--- src/rtl/vga_pkg.sv ---
`default_nettype none
// ============================================================================
//  Module   : vga_pkg
//  Purpose  : Shared VGA pipeline constants, blink state encoding and a
//             rectangle-membership helper.
//  Contents : RGB_W, CNT_W, CHAR_W, CHAR_H, TEXT_COLS, TEXT_ROWS,
//             blink_state_t, in_rect().
//  Revision : 1.0 - initial release
// ============================================================================
package vga_pkg;

    localparam int RGB_W     = 12;
    localparam int CNT_W     = 11;
    localparam int CHAR_W    = 8;
    localparam int CHAR_H    = 16;
    localparam int TEXT_COLS = 16;
    localparam int TEXT_ROWS = 16;

    typedef enum logic [0:0] {
        VIS = 1'b0,
        HID = 1'b1
    } blink_state_t;

    // Full-width comparison on CNT_W+1 bits, so a position left of or above
    // the rectangle can never wrap around into it.
    function automatic logic in_rect(
        input logic [CNT_W-1:0] x,
        input logic [CNT_W-1:0] y,
        input logic [CNT_W-1:0] x0,
        input logic [CNT_W-1:0] y0,
        input logic [CNT_W:0]   w,
        input logic [CNT_W:0]   h
    );
        logic [CNT_W:0] x_end;
        logic [CNT_W:0] y_end;
        x_end = {1'b0, x0} + w;
        y_end = {1'b0, y0} + h;
        return ({1'b0, x} >= {1'b0, x0}) && ({1'b0, x} < x_end) &&
               ({1'b0, y} >= {1'b0, y0}) && ({1'b0, y} < y_end);
    endfunction

endpackage
`default_nettype wire

--- src/rtl/delay.sv ---
`default_nettype none
// ============================================================================
//  Module   : delay
//  Purpose  : Fixed-depth register chain; reset clears every stage.
//  Ports    : clk, rst (sync, active-high), din[WIDTH], dout[WIDTH]
//  Revision : 1.0 - initial release
// ============================================================================
module delay #(
    parameter int WIDTH = 8,
    parameter int DEPTH = 1
) (
    input  logic             clk,
    input  logic             rst,
    input  logic [WIDTH-1:0] din,
    output logic [WIDTH-1:0] dout
);

    logic [WIDTH-1:0] r_pipe [DEPTH];

    always_ff @(posedge clk) begin
        r_pipe[0] <= rst ? '0 : din;
    end

    generate
        for (genvar g = 1; g < DEPTH; g++) begin : g_stage
            always_ff @(posedge clk) begin
                r_pipe[g] <= rst ? '0 : r_pipe[g-1];
            end
        end
    endgenerate

    assign dout = r_pipe[DEPTH-1];

endmodule
`default_nettype wire

--- src/rtl/draw_char_overlay.sv ---
`default_nettype none
// ============================================================================
//  Module   : draw_char_overlay
//  Purpose  : Paints a 16x16 character text box (8x16 px glyphs) over the RGB
//             stream, with optional whole-box blinking. Latency 4 clocks.
//  Ports    : clk, rst, en, blink, {h,v}count_in, {h,v}sync_in,
//             {h,v}blnk_in, rgb_in -> char_yx, char_line (to char/font ROMs)
//             char_pixels (from font ROM, 2 clocks after the address)
//             {h,v}count_out, {h,v}sync_out, {h,v}blnk_out, rgb_out
//  Revision : 1.0 - initial release
// ============================================================================
module draw_char_overlay
    import vga_pkg::*;
#(
    parameter int               XPOS         = 256,
    parameter int               YPOS         = 200,
    parameter logic [RGB_W-1:0] TEXT_RGB     = 12'hFF0,
    parameter int               BLINK_FRAMES = 30
) (
    input  logic              clk,
    input  logic              rst,
    input  logic              en,
    input  logic              blink,
    input  logic [CNT_W-1:0]  hcount_in,
    input  logic [CNT_W-1:0]  vcount_in,
    input  logic              hsync_in,
    input  logic              vsync_in,
    input  logic              hblnk_in,
    input  logic              vblnk_in,
    input  logic [RGB_W-1:0]  rgb_in,
    output logic [7:0]        char_yx,
    output logic [3:0]        char_line,
    input  logic [7:0]        char_pixels,
    output logic [CNT_W-1:0]  hcount_out,
    output logic [CNT_W-1:0]  vcount_out,
    output logic              hsync_out,
    output logic              vsync_out,
    output logic              hblnk_out,
    output logic              vblnk_out,
    output logic [RGB_W-1:0]  rgb_out
);

    localparam logic [CNT_W-1:0] C_XPOS  = CNT_W'(XPOS);
    localparam logic [CNT_W-1:0] C_YPOS  = CNT_W'(YPOS);
    localparam logic [CNT_W:0]   C_BOX_W = (CNT_W+1)'(TEXT_COLS * CHAR_W);
    localparam logic [CNT_W:0]   C_BOX_H = (CNT_W+1)'(TEXT_ROWS * CHAR_H);
    localparam logic [5:0]       C_LAST  = 6'(BLINK_FRAMES - 1);
    localparam int               C_SB_W  = 2*CNT_W + 4 + RGB_W + 1 + 3;

    // ---------------- position decode ----------------
    // Only the low bits of the relative coordinates are needed; the low bits
    // of a difference depend only on the low bits of its operands.
    logic       w_in_box;
    logic [6:0] w_rx;
    logic [7:0] w_ry;

    assign w_in_box = in_rect(hcount_in, vcount_in, C_XPOS, C_YPOS, C_BOX_W, C_BOX_H);
    assign w_rx     = hcount_in[6:0] - C_XPOS[6:0];
    assign w_ry     = vcount_in[7:0] - C_YPOS[7:0];

    always_ff @(posedge clk) begin
        if (rst) begin
            char_yx   <= '0;
            char_line <= '0;
        end else if (w_in_box) begin
            char_yx   <= {w_ry[7:4], w_rx[6:3]};
            char_line <= w_ry[3:0];
        end else begin
            char_yx   <= '0;
            char_line <= '0;
        end
    end

    // ---------------- sideband delay (matches address + 2 ROM stages) ----------------
    logic [C_SB_W-1:0] w_sb_in;
    logic [C_SB_W-1:0] w_sb_out;
    logic [CNT_W-1:0]  w_d_hcount;
    logic [CNT_W-1:0]  w_d_vcount;
    logic              w_d_hsync;
    logic              w_d_vsync;
    logic              w_d_hblnk;
    logic              w_d_vblnk;
    logic [RGB_W-1:0]  w_d_rgb;
    logic              w_d_in_box;
    logic [2:0]        w_d_rx;

    assign w_sb_in = {hcount_in, vcount_in, hsync_in, vsync_in, hblnk_in, vblnk_in,
                      rgb_in, w_in_box, w_rx[2:0]};

    delay #(
        .WIDTH (C_SB_W),
        .DEPTH (3)
    ) u_sideband (
        .clk  (clk),
        .rst  (rst),
        .din  (w_sb_in),
        .dout (w_sb_out)
    );

    assign {w_d_hcount, w_d_vcount, w_d_hsync, w_d_vsync, w_d_hblnk, w_d_vblnk,
            w_d_rgb, w_d_in_box, w_d_rx} = w_sb_out;

    // ---------------- blink FSM ----------------
    blink_state_t r_state;
    blink_state_t w_state_next;
    logic [5:0]   r_frame_cnt;
    logic [5:0]   w_frame_cnt_next;
    logic         r_vblnk_prev;
    logic         w_tick;
    logic         w_visible;

    assign w_tick    = vblnk_in & ~r_vblnk_prev;
    assign w_visible = (r_state == VIS);

    always_ff @(posedge clk) begin
        if (rst) begin
            r_state      <= VIS;
            r_frame_cnt  <= '0;
            r_vblnk_prev <= 1'b0;
        end else begin
            r_state      <= w_state_next;
            r_frame_cnt  <= w_frame_cnt_next;
            r_vblnk_prev <= vblnk_in;
        end
    end

    always_comb begin
        w_state_next     = r_state;
        w_frame_cnt_next = r_frame_cnt;
        if (!en || !blink) begin
            w_state_next     = VIS;
            w_frame_cnt_next = '0;
        end else if (w_tick) begin
            if (r_frame_cnt == C_LAST) begin
                w_frame_cnt_next = '0;
                w_state_next     = (r_state == VIS) ? HID : VIS;
            end else begin
                w_frame_cnt_next = r_frame_cnt + 6'd1;
            end
        end
    end

    // ---------------- output register ----------------
    logic w_glyph;
    assign w_glyph = char_pixels[3'd7 - w_d_rx];

    always_ff @(posedge clk) begin
        if (rst) begin
            hcount_out <= '0;
            vcount_out <= '0;
            hsync_out  <= 1'b0;
            vsync_out  <= 1'b0;
            hblnk_out  <= 1'b0;
            vblnk_out  <= 1'b0;
            rgb_out    <= '0;
        end else begin
            hcount_out <= w_d_hcount;
            vcount_out <= w_d_vcount;
            hsync_out  <= w_d_hsync;
            vsync_out  <= w_d_vsync;
            hblnk_out  <= w_d_hblnk;
            vblnk_out  <= w_d_vblnk;
            if (w_d_hblnk || w_d_vblnk)
                rgb_out <= '0;
            else if (en && w_visible && w_d_in_box && w_glyph)
                rgb_out <= TEXT_RGB;
            else
                rgb_out <= w_d_rgb;
        end
    end

endmodule
`default_nettype wire
--- config.mk ---
export PLATFORM = ihp-sg13g2
export DESIGN_NAME = draw_char_overlay
export DESIGN_NICKNAME = d
export VERILOG_FILES = /design/src/rtl/vga_pkg.sv /design/src/rtl/delay.sv /design/src/rtl/draw_char_overlay.sv
export SDC_FILE = /design/constraint.sdc
export NUM_CORES = 1
export LEC_CHECK = 0
export BUFFER_PORTS_ARGS = -buffer_cell sg13g2_buf_2
export CAP_MARGIN = 20
export CELL_PAD_IN_SITES_DETAIL_PLACEMENT = 1
export CELL_PAD_IN_SITES_GLOBAL_PLACEMENT = 1
export CORE_MARGIN = 24
export CORE_UTILIZATION = 50
export DETAILED_ROUTE_END_ITERATION = 16
export GPL_ROUTABILITY_DRIVEN = 1
export GPL_TIMING_DRIVEN = 0
export HOLD_SLACK_MARGIN = 0.06
export PLACE_DENSITY_LB_ADDON = 0.1
export RECOVER_POWER = 50
export SYNTH_ARGS = -nofsm -noshare
export SYNTH_HDL_FRONTEND = slang
export SYNTH_SLANG_ARGS = --single-unit
--- constraint.sdc ---
create_clock -name clk -period 2.1 [get_ports clk]
set_clock_uncertainty 0.05 [all_clocks]
set_input_delay 0.525 -clock clk [delete_from_list [all_inputs] [get_ports clk]]
set_output_delay 0.525 -clock clk [all_outputs]
set_load 0.01 [all_outputs]
==> flow_summary.toml, run 1 <==
[synthesis]
ys_ff_latch = 174
yosys.area.top_type = "dfrbpq_1"
synth.distinct_cells = 30
yosys.area.top_type_share = 0.775
synth.most_common_cell = "dfrbpq_1"
synthTopCellsByCount = "dfrbpq_1, nor2b_1, buf_1, nand2_1, o21ai_1"
ys_warn_count = 2
synthCells = 439
seq_area_frac_synth = 0.775
netlist_area_um2 = 11000
synthTopCellsByArea = "dfrbpq_1, nor2b_1, buf_1, nand2_1, o21ai_1"
synth_top_flop_cell = "dfrbpq_1"
synth_area_per_cell_um2 = 25.0

[cts]
clock_latency_ns = 0.37
tritoncts = "done"
cts_setup_buffers = 0
cts-htree-levels = 5
cts-resized-gates = 0
clock_path_buffers = 3
cts_buffers = 49
root_buffer = "buf_8"
cts.reportedPaths.clkPinSlew_ns = 0.03
cts_hold_buf = 0
clock_sinks = 174

[timing]
finalCritPeriodShare = 0.765
worstMarginPinSlew_ns = 0.326
fin_tns_setup_ns = 0
hold_viol = 0
min_period_ns = 1.61
fmax_mhz = 622
drv_slew = 0
finalSetupViolCount = 0
rsz0062_at_grt = "false"
relSlewSlack = 0.870
fanout_violations = 1

[hold_path]
worstHoldStart = "u_sideband.r_pipe[0][57]"
hp-class = "reg2reg"
worstHoldPathCells = 1
holdPathEnd = "u_sideband.r_pipe[0][99]"

[power_and_ir_drop]
power_density_nw_per_um2 = 552
leakage_nw = 424
seq_power_share = 0.566
p_int_w = 0.00696
pwr-share-clk = 0.408
switchingPower_w = 0.00118
comb_power_share = 0.026
p_total_w = 0.00814
p_sw_frac = 0.145
peakVddDrop_mv = 6.24

[worst_setup_path]
r2r_cells = 5
r2r_start = "u_sideband.r_pipe[0][101]"
cp.required_ns = 2.30
cp-end-kind = "flip-flop"
critPathArrivalTime_ns = 1.80
r2r_slack_ns = 0.88
cp-startpoint = "rst"
r2r_end = "rgb_out[5]"
worstSetupPathType = "in2reg"
crit_path_start_kind = "input pin"
path_max_fanout = 8

[drt]
wirelength_um = 19600
drc_errors = 0
vias_per_cell = 4.59
wl_per_cell_um = 24.7
drt_pre_antenna_iters = 4
ant_nets = 0
via_count = 3638
drtIter0Drc = 157

[floorplan]
die_x_um = 196
io_pins = 100
die_height_um = 196
rows = 38
dieArea_um2 = 38500
initial_utilization = 0.518
core_um2 = 21200
tap_cells = 0

[global_route]
grt-ovfl-total = 0
antenna_found_initial = 0
grt.total_usage = 0.0705
grt_max_degree = 17
grt_pass1_vias = 4024
grt_pass1_wl_um = 30000

[flow_run]
max-cap-violations = 0

[outcome]
violations = "max-fanout violations"
status = "complete, but fails checks"

[placed_design]
portBuffers = 98
gp_congestion = 0.549
dp_hpwl_um = 13800

[layout]
layout-drive-gt1-share = 0.141
syn2layout_area_growth_pct = 34.1
post-route-util = 0.694
fin_nets = 830
antennaDiodeCount = 0
==> area by class of cell <==
class | instances | area [um2]
Tie cell | 174 | 1260
Sequential cell | 174 | 8520
Clock inverter | 14 | 76.2
Inverter | 5 | 27.2
Timing Repair Buffer | 117 | 962
Clock buffer | 49 | 1500
Fill cell | 1210 | 6490
Multi-Input combinational cell | 238 | 2220
Buffer | 21 | 169
==> layer usage <==
metal / routed length [um] / part of all wire / vias to the layer above / track usage
Metal4: 150 / 0.0077 / 0 / 0.00114
Metal1: - / - / 2063 / -
Metal3: 6950 / 0.36 / 20 / 0.0921
Metal5: 0 / 0 / - / 0
Metal2: 12500 / 0.64 / 1555 / 0.202
==> metrics by stage <==
step | hold slack (ns) | instances | worst slack, ns | instance area [um2]
finish | 0.201 | 792 | 0.493 | 14700
global route | 0.205 | 792 | 0.359 | 14700
CTS | 0.189 | 792 | 0.545 | 14900
detailed placement | 0.199 | 729 | 0.185 | 13300
global placement | 0.194 | 710 | 0.638 | 13100
floorplan | 0.189 | 612 | 0.784 | 12300
==> how the worst max path moves through the flow <==
stage	slack [ns]	endpoint
2_1_floorplan	0.78	char_line[0]
3_3_place_gp	0.64	char_yx[0]
3_5_place_dp	0.18	u_sideband.r_pipe[0][92]
4_1_cts	0.55	u_sideband.r_pipe[0][82]
5_1_grt	0.36	char_yx[3]
6_report	0.49	char_line[2]
==> cells by family (layout without fill, tap and decap cells) <==
| kind of cell | after synthesis | after routing | synth area share |
|---|---|---|---|
| buffers and inverters | 26 | 206 | 0.0193 |
| xor gates and xnor gates | 4 | 4 | 0.00528 |
| and+or+nand+nor | 208 | 208 | 0.175 |
| other | 1 | 174 | 0.000660 |
| muxes | 3 | 3 | 0.00512 |
| AOI/OAI and AO/OA | 23 | 23 | 0.0195 |
| DFF | 174 | 174 | 0.775 |
==> state kept, by name, summed over array words and instances, names as in the netlist, 4 cells and up <==
register and flops:
char_yx 8, rgb_out 12, hcount_out 11, u_sideband.r_pipe 117, char_line 4, vcount_out 11, r_frame_cnt 6
==> layout by cell type (no fill, tap or decap), drive strengths merged <==
master  count
buf       187
dfrbpq    174
tiehi     174
nor2b     142
inv        19
nand2      19
o21ai      13
and2       10
a21oi       9
nor2        8
nand3b      4
nand2b      4
nand4       4
xnor2       4
or3         4
nand3       3
mux2        3
and3        2
or2         2
nor4        2
nor3        2
a221oi      1
or4         1
and4        1
==> worst max-delay path, stage by stage <==
cell and delay (ns):
buf_1 0.09, buf_1 0.20, nand2b_1 0.18, nor4_1 0.20, mux2_1 0.19, buf_8 0.10
buf_1 0.18, and2_1 0.13
==> power by group through the flow <==
stage          combinational [W]  sequential [W]  clock (W)
6_report                0.000210         0.00461    0.00332
5_1_grt                 0.000238         0.00461    0.00354
4_1_cts                 0.000209         0.00461    0.00338
3_5_place_dp            0.000204         0.00464          0
3_3_place_gp            0.000187         0.00464          0
2_1_floorplan           0.000122         0.00464          0
Power figures use the tool's default switching activity.
==> run 2: changes to the inputs <==
--- a/config.mk
+++ b/config.mk
@@ -10,7 +10,7 @@
 export CELL_PAD_IN_SITES_DETAIL_PLACEMENT = 1
 export CELL_PAD_IN_SITES_GLOBAL_PLACEMENT = 1
 export CORE_MARGIN = 24
-export CORE_UTILIZATION = 50
+export CORE_UTILIZATION = 42
 export DETAILED_ROUTE_END_ITERATION = 16
 export GPL_ROUTABILITY_DRIVEN = 1
 export GPL_TIMING_DRIVEN = 0
==> constraint.sdc (replaced) <==
create_clock -name clk -period 1.4 [get_ports clk]
set_clock_uncertainty 0.05 [all_clocks]
set_input_delay 0.35 -clock clk [delete_from_list [all_inputs] [get_ports clk]]
set_output_delay 0.35 -clock clk [all_outputs]
set_load 0.01 [all_outputs]
==> run 2 against run 1 <==
Routed wire length down 8.3%; clock power grew 51%; worst hold slack worse by 0.11 ns; the flow still finishes with violations (max-fanout violations); utilization decreased by 10 points; flip-flop and latch count did not move; largest power group unchanged; combinational power is 65% higher; global-route usage down 1.4 points; via count down 3.5%; power increased by 51%; clock-buffer cell count unchanged; register-to-register slack lost 0.66 ns.
==> flow_summary.toml, run 2 (synthesis results as in run 1) <==
[placed_design]
dp_slack_ns = -0.337
dpl_cell_area_um2 = 13300
gp_congestion = 0.538
dp_hpwl_um = 13300
portBuffers = 98

[timing]
worstMarginPinSlew_ns = 0.233
relSlewSlack = 0.907
min_period_ns = 1.28
hold_viol = 0
finalSetupViolCount = 0
finalCritPeriodShare = 0.913
rsz0062_at_grt = "false"
fmax_mhz = 783
postLayoutSetupSlackWorst_ns = 0.122
fanout_violations = 1
drv_slew = 0

[outcome]
status = "complete, but fails checks"
violations = "max-fanout violations"

[layout]
post-route-util = 0.592
syn2layout_area_growth_pct = 38.3
antennaDiodeCount = 0
final_cell_mix = "dfrbpq_1, tiehi, nor2b_1"
fin_area_um2 = 15200
top_register = "u_sideband.r_pipe"
layout-drive-gt1-share = 0.158
nFillCells = 1539
fin_nets = 854
largest_reg_flops = 117
top_regs = "u_sideband.r_pipe: 117 flops, rgb_out: 12 flops"

[worst_setup_path]
cp-end-kind = "flip-flop"
r2r_end = "rgb_out[6]"
cp.required_ns = 1.60
r2r_start = "u_sideband.r_pipe[0][117]"
r2r_slack_ns = 0.22
worstSetupPathType = "in2reg"
critPathArrivalTime_ns = 1.48
path_max_fanout = 8
crit_path_start_kind = "input pin"
r2r_cells = 5

[global_route]
grt-ovfl-total = 0
grt_max_degree = 17
grt.total_usage = 0.0561
grt_pass1_vias = 3787
grt_pass1_wl_um = 27300
antenna_found_initial = 0

[power_and_ir_drop]
pwr-share-clk = 0.408
seq_power_share = 0.564
switchingPower_w = 0.00177
p_sw_frac = 0.144
p_total_w = 0.0123
p_int_w = 0.0105
leakage_nw = 684
peakVddDrop_mv = 8.98
comb_power_share = 0.028
power_density_nw_per_um2 = 806

[hold_path]
worstHoldPathCells = 2
holdPathEnd = "u_sideband.r_pipe[0][19]"
worstHoldStart = "hsync_in"
hp-class = "in2reg"

[floorplan]
rows = 42
die_height_um = 210
io_pins = 100
dieArea_um2 = 44000
die_x_um = 210
tap_cells = 0
core_um2 = 25700
initial_utilization = 0.428

[cts]
tritoncts = "done"
root_buffer = "buf_8"
cts-htree-levels = 5
clock_latency_ns = 0.37
cts_buffers = 49
cts.reportedPaths.clkPinSlew_ns = 0.03
clock_sinks = 174
clock_path_buffers = 3

[drt]
ant_nets = 0
drtIter0Drc = 95
wl_metal2_um = 11400
via_count = 3512
drc_errors = 0
drt_pre_antenna_iters = 4
wl_metal3_um = 6460
wirelength_um = 17900
vias_per_cell = 4.30
wl_per_cell_um = 22.0
route.metal4.wl_um = 103
top_layer = "Metal4"

[flow_run]
max-cap-violations = 0
-- run 2: changes by cell type in the layout (fill, tap and decap cells not counted) --
cell / change
buf_2: +13
nor3_1: -1
dlygate4sd3_1: +24
nor3_2: +1
nor4_2: +1
nor4_1: -1
nor2_2: +1
nor2_1: -1
buf_8: +1
buf_1: -14
-- run 2: worst max path at each step --
stage | from | to | slack (ns) | cells after the start
floorplan | hcount_in[7] | char_line[0] | 0.26 | 5
global placement | hcount_in[7] | char_yx[0] | 0.1 | 6
detailed placement | rst | char_yx[1] | -0.34 | 8
CTS | rst | char_yx[1] | 0.06 | 8
global route | rst | char_yx[1] | 0.02 | 8
finish | rst | char_yx[1] | 0.12 | 8
-- run 2: repair_timing --
item	CTS	global route
setup endpoints to repair	0	7
resized for setup	0	1
setup buffers	0	0
hold buffers	14	10
endpoints found under the hold margin	16	11
-- run 2: layout make-up --
| cell class | count | area [um2] | share of cell area |
|---|---|---|---|
| sequential | 174 | 8520 | 0.561 |
| multi-input combinational | 238 | 2240 | 0.148 |
| clock buffer | 49 | 1500 | 0.0990 |
| timing repair buffer | 141 | 1380 | 0.0906 |
| tie | 174 | 1260 | 0.0831 |
| buffer | 21 | 185 | 0.0122 |
| clock inverter | 14 | 76.2 | 0.00501 |
| inverter | 5 | 27.2 | 0.00179 |
-- run 2: per-stage QoR --
| step | hold WS (ns) | cells | TNS [ns] |
|---|---|---|---|
| floorplan | 0.189 | 612 | 0 |
| global placement | 0.197 | 710 | 0 |
| detailed placement | 0.199 | 729 | -15.06 |
| CTS | 0.0609 | 806 | 0 |
| global route | 0.0635 | 816 | 0 |
| finish | 0.0892 | 816 | 0 |
-- run 2: worst max-delay path, stage by stage --
cell	delay, ns
buf_8	0.06
buf_1	0.18
nand2b_1	0.17
nor4_2	0.17
mux2_1	0.18
buf_8	0.10
buf_2	0.13
and2_1	0.12
-- run 2: routing by layer --
metal,GRT usage,up-vias
Metal5,0,-
Metal4,0,0
Metal3,0.0752,14
Metal2,0.159,1394
Metal1,-,2104
-- run 2: power groups by stage --
stage | logic (W) | registers, W | clock network, W
3_5_place_dp | 0.000301 | 0.00696 | 0
6_report | 0.000347 | 0.00691 | 0.00500
3_3_place_gp | 0.000280 | 0.00696 | 0
2_1_floorplan | 0.000183 | 0.00696 | 0
5_1_grt | 0.000390 | 0.00691 | 0.00534
4_1_cts | 0.000328 | 0.00691 | 0.00511
==> run 3: changes to the inputs <==
--- a/config.mk
+++ b/config.mk
@@ -5,12 +5,13 @@
 export SDC_FILE = /design/constraint.sdc
 export NUM_CORES = 1
 export LEC_CHECK = 0
+export ABC_CLOCK_PERIOD_IN_PS = 1400
 export BUFFER_PORTS_ARGS = -buffer_cell sg13g2_buf_2
-export CAP_MARGIN = 20
 export CELL_PAD_IN_SITES_DETAIL_PLACEMENT = 1
 export CELL_PAD_IN_SITES_GLOBAL_PLACEMENT = 1
 export CORE_MARGIN = 24
-export CORE_UTILIZATION = 42
+export CORE_UTILIZATION = 43
+export CTS_BUF_LIST = sg13g2_buf_4 sg13g2_buf_8
 export DETAILED_ROUTE_END_ITERATION = 16
 export GPL_ROUTABILITY_DRIVEN = 1
 export GPL_TIMING_DRIVEN = 0
==> run 3 against run 2 <==
The run still ends with max-fanout violations unresolved; clock-buffer cell count stayed put; sequential power about the same; flip-flop and latch count unchanged; die area shrank 1.8%; register-to-register slack improved by 0.05 ns; global-route usage increased by 0.055 points; sequential share of layout area grew 3.0 points.
==> flow_summary.toml, run 3 (synthesis results as in run 1) <==
[outcome]
status = "complete, but fails checks"
violations = "max-fanout violations"

[layout]
syn2layout_area_growth_pct = 31.1
top_register = "u_sideband.r_pipe"
antennaDiodeCount = 0
layout-drive-gt1-share = 0.134
final_cell_mix = "dfrbpq_1, tiehi, nor2b_1"
fin_nets = 830
nFillCells = 1539
final_cells = 792
regArea_um2 = 8520
top_regs = "u_sideband.r_pipe: 117 flops, rgb_out: 12 flops"
largest_reg_flops = 117
fin_area_um2 = 14400
multi_input_area_um2 = 2250
post-route-util = 0.582

[timing]
fmax_mhz = 786
drv_slew = 0
rsz0062_at_grt = "false"
min_period_ns = 1.27
finalSetupViolCount = 0
hold_viol = 0
fanout_violations = 1
relSlewSlack = 0.905
worstMarginPinSlew_ns = 0.239
postLayoutSetupSlackWorst_ns = 0.128
finalCritPeriodShare = 0.908
fin_tns_setup_ns = 0

[worst_setup_path]
path_max_fanout = 8
cp.required_ns = 1.54
crit_path_start_kind = "input pin"
worstSetupPathType = "in2reg"
critPathArrivalTime_ns = 1.41
cp-end-kind = "flip-flop"

[global_route]
grt_use_metal3 = 0.0758
grtUsagemetal4 = 0
grt-ovfl-total = 0
busiest_layer = "Metal2"
grt_max_degree = 17
grt_pass1_vias = 3773
antenna_found_initial = 0
grt.total_usage = 0.0567
grt.metal2_usage = 0.161
grt_pass1_wl_um = 26800

[cts]
cts_hold_buf = 0
cts_setup_buffers = 0
tritoncts = "done"
root_buffer = "buf_8"
cts.reportedPaths.clkPinSlew_ns = 0.03
cts_buffers = 49
clock_path_buffers = 3
cts-htree-levels = 5
clock_sinks = 174
clock_latency_ns = 0.30

[floorplan]
rows = 41
initial_utilization = 0.444
die_height_um = 208
core_um2 = 24800
dieArea_um2 = 43200
tap_cells = 0
io_pins = 100
die_x_um = 208

[drt]
drc_errors = 0
drt_pre_antenna_iters = 4
wl_per_cell_um = 22.4
ant_nets = 0
drtIter0Drc = 106
vias_per_cell = 4.27
wirelength_um = 17700
via_count = 3378

[placed_design]
gp_congestion = 0.511
portBuffers = 98
dp_hpwl_um = 13800
dp_slack_ns = -0.289
dp_cells = 729
dpl_cell_area_um2 = 13300

[power_and_ir_drop]
leakage_nw = 658
power_density_nw_per_um2 = 779
peakVddDrop_mv = 8.84

[flow_run]
max-cap-violations = 0

[hold_path]
hp-class = "in2reg"
[run 3: cell count changes in the layout (fill, tap and decap cells not counted), sizes merged]
cell / delta
dlygate4sd3: -24
[run 3: path summary, 6_finish.rpt]
path / from / to / slack, ns / cells past startpoint
setup / recovery: rst / char_yx[0] / 0.13 / 8
hold / removal: vcount_in[3] / char_line[3] / 0.15 / 2
setup reg to reg: u_sideband.r_pipe[0][117] / rgb_out[8] / 0.27 / 5
hold reg to reg: u_sideband.r_pipe[0][12] / u_sideband.r_pipe[0][54] / 0.20 / 1
[run 3: where the power goes]
part	total [W]	internal [W]	switching [W]
Clock	0.00401	0.00259	0.00142
Sequential	0.00691	0.00689	0.0000204
Combinational	0.000305	0.000138	0.000166
Total	0.0112	0.00962	0.00161
[run 3: final cells by class]
type	count	share of cell area
tie	174	0.0876
sequential	174	0.591
inverter	5	0.00189
buffer	21	0.0128
timing repair buffer	117	0.0653
clock buffer	49	0.0802
multi-input combinational	238	0.156
clock inverter	14	0.00529
[run 3: layer usage]
layer	wire length, um	vias up
Metal1	-	2058
Metal2	11300	1314
Metal5	0	-
Metal4	26	0
Metal3	6370	6
[run 3: repair_timing]
| action | CTS | global route |
|---|---|---|
| setup endpoints to repair | 0 | 16 |
| endpoints found under the hold margin | 0 | 0 |
| resized for setup | 0 | 3 |
[run 3: through the flow]
stage	total power (W)	hold slack (ns)
floorplan	0.00715	0.189
global placement	0.00724	0.197
detailed placement	0.00727	0.198
CTS	0.0113	0.127
global route	0.0116	0.113
finish	0.0112	0.147
[run 3: worst max-delay path: stages]
cell,delay [ns]
buf_8,0.06
buf_1,0.17
nand2b_1,0.17
nor4_1,0.16
mux2_2,0.17
buf_8,0.08
buf_2,0.13
and2_1,0.11
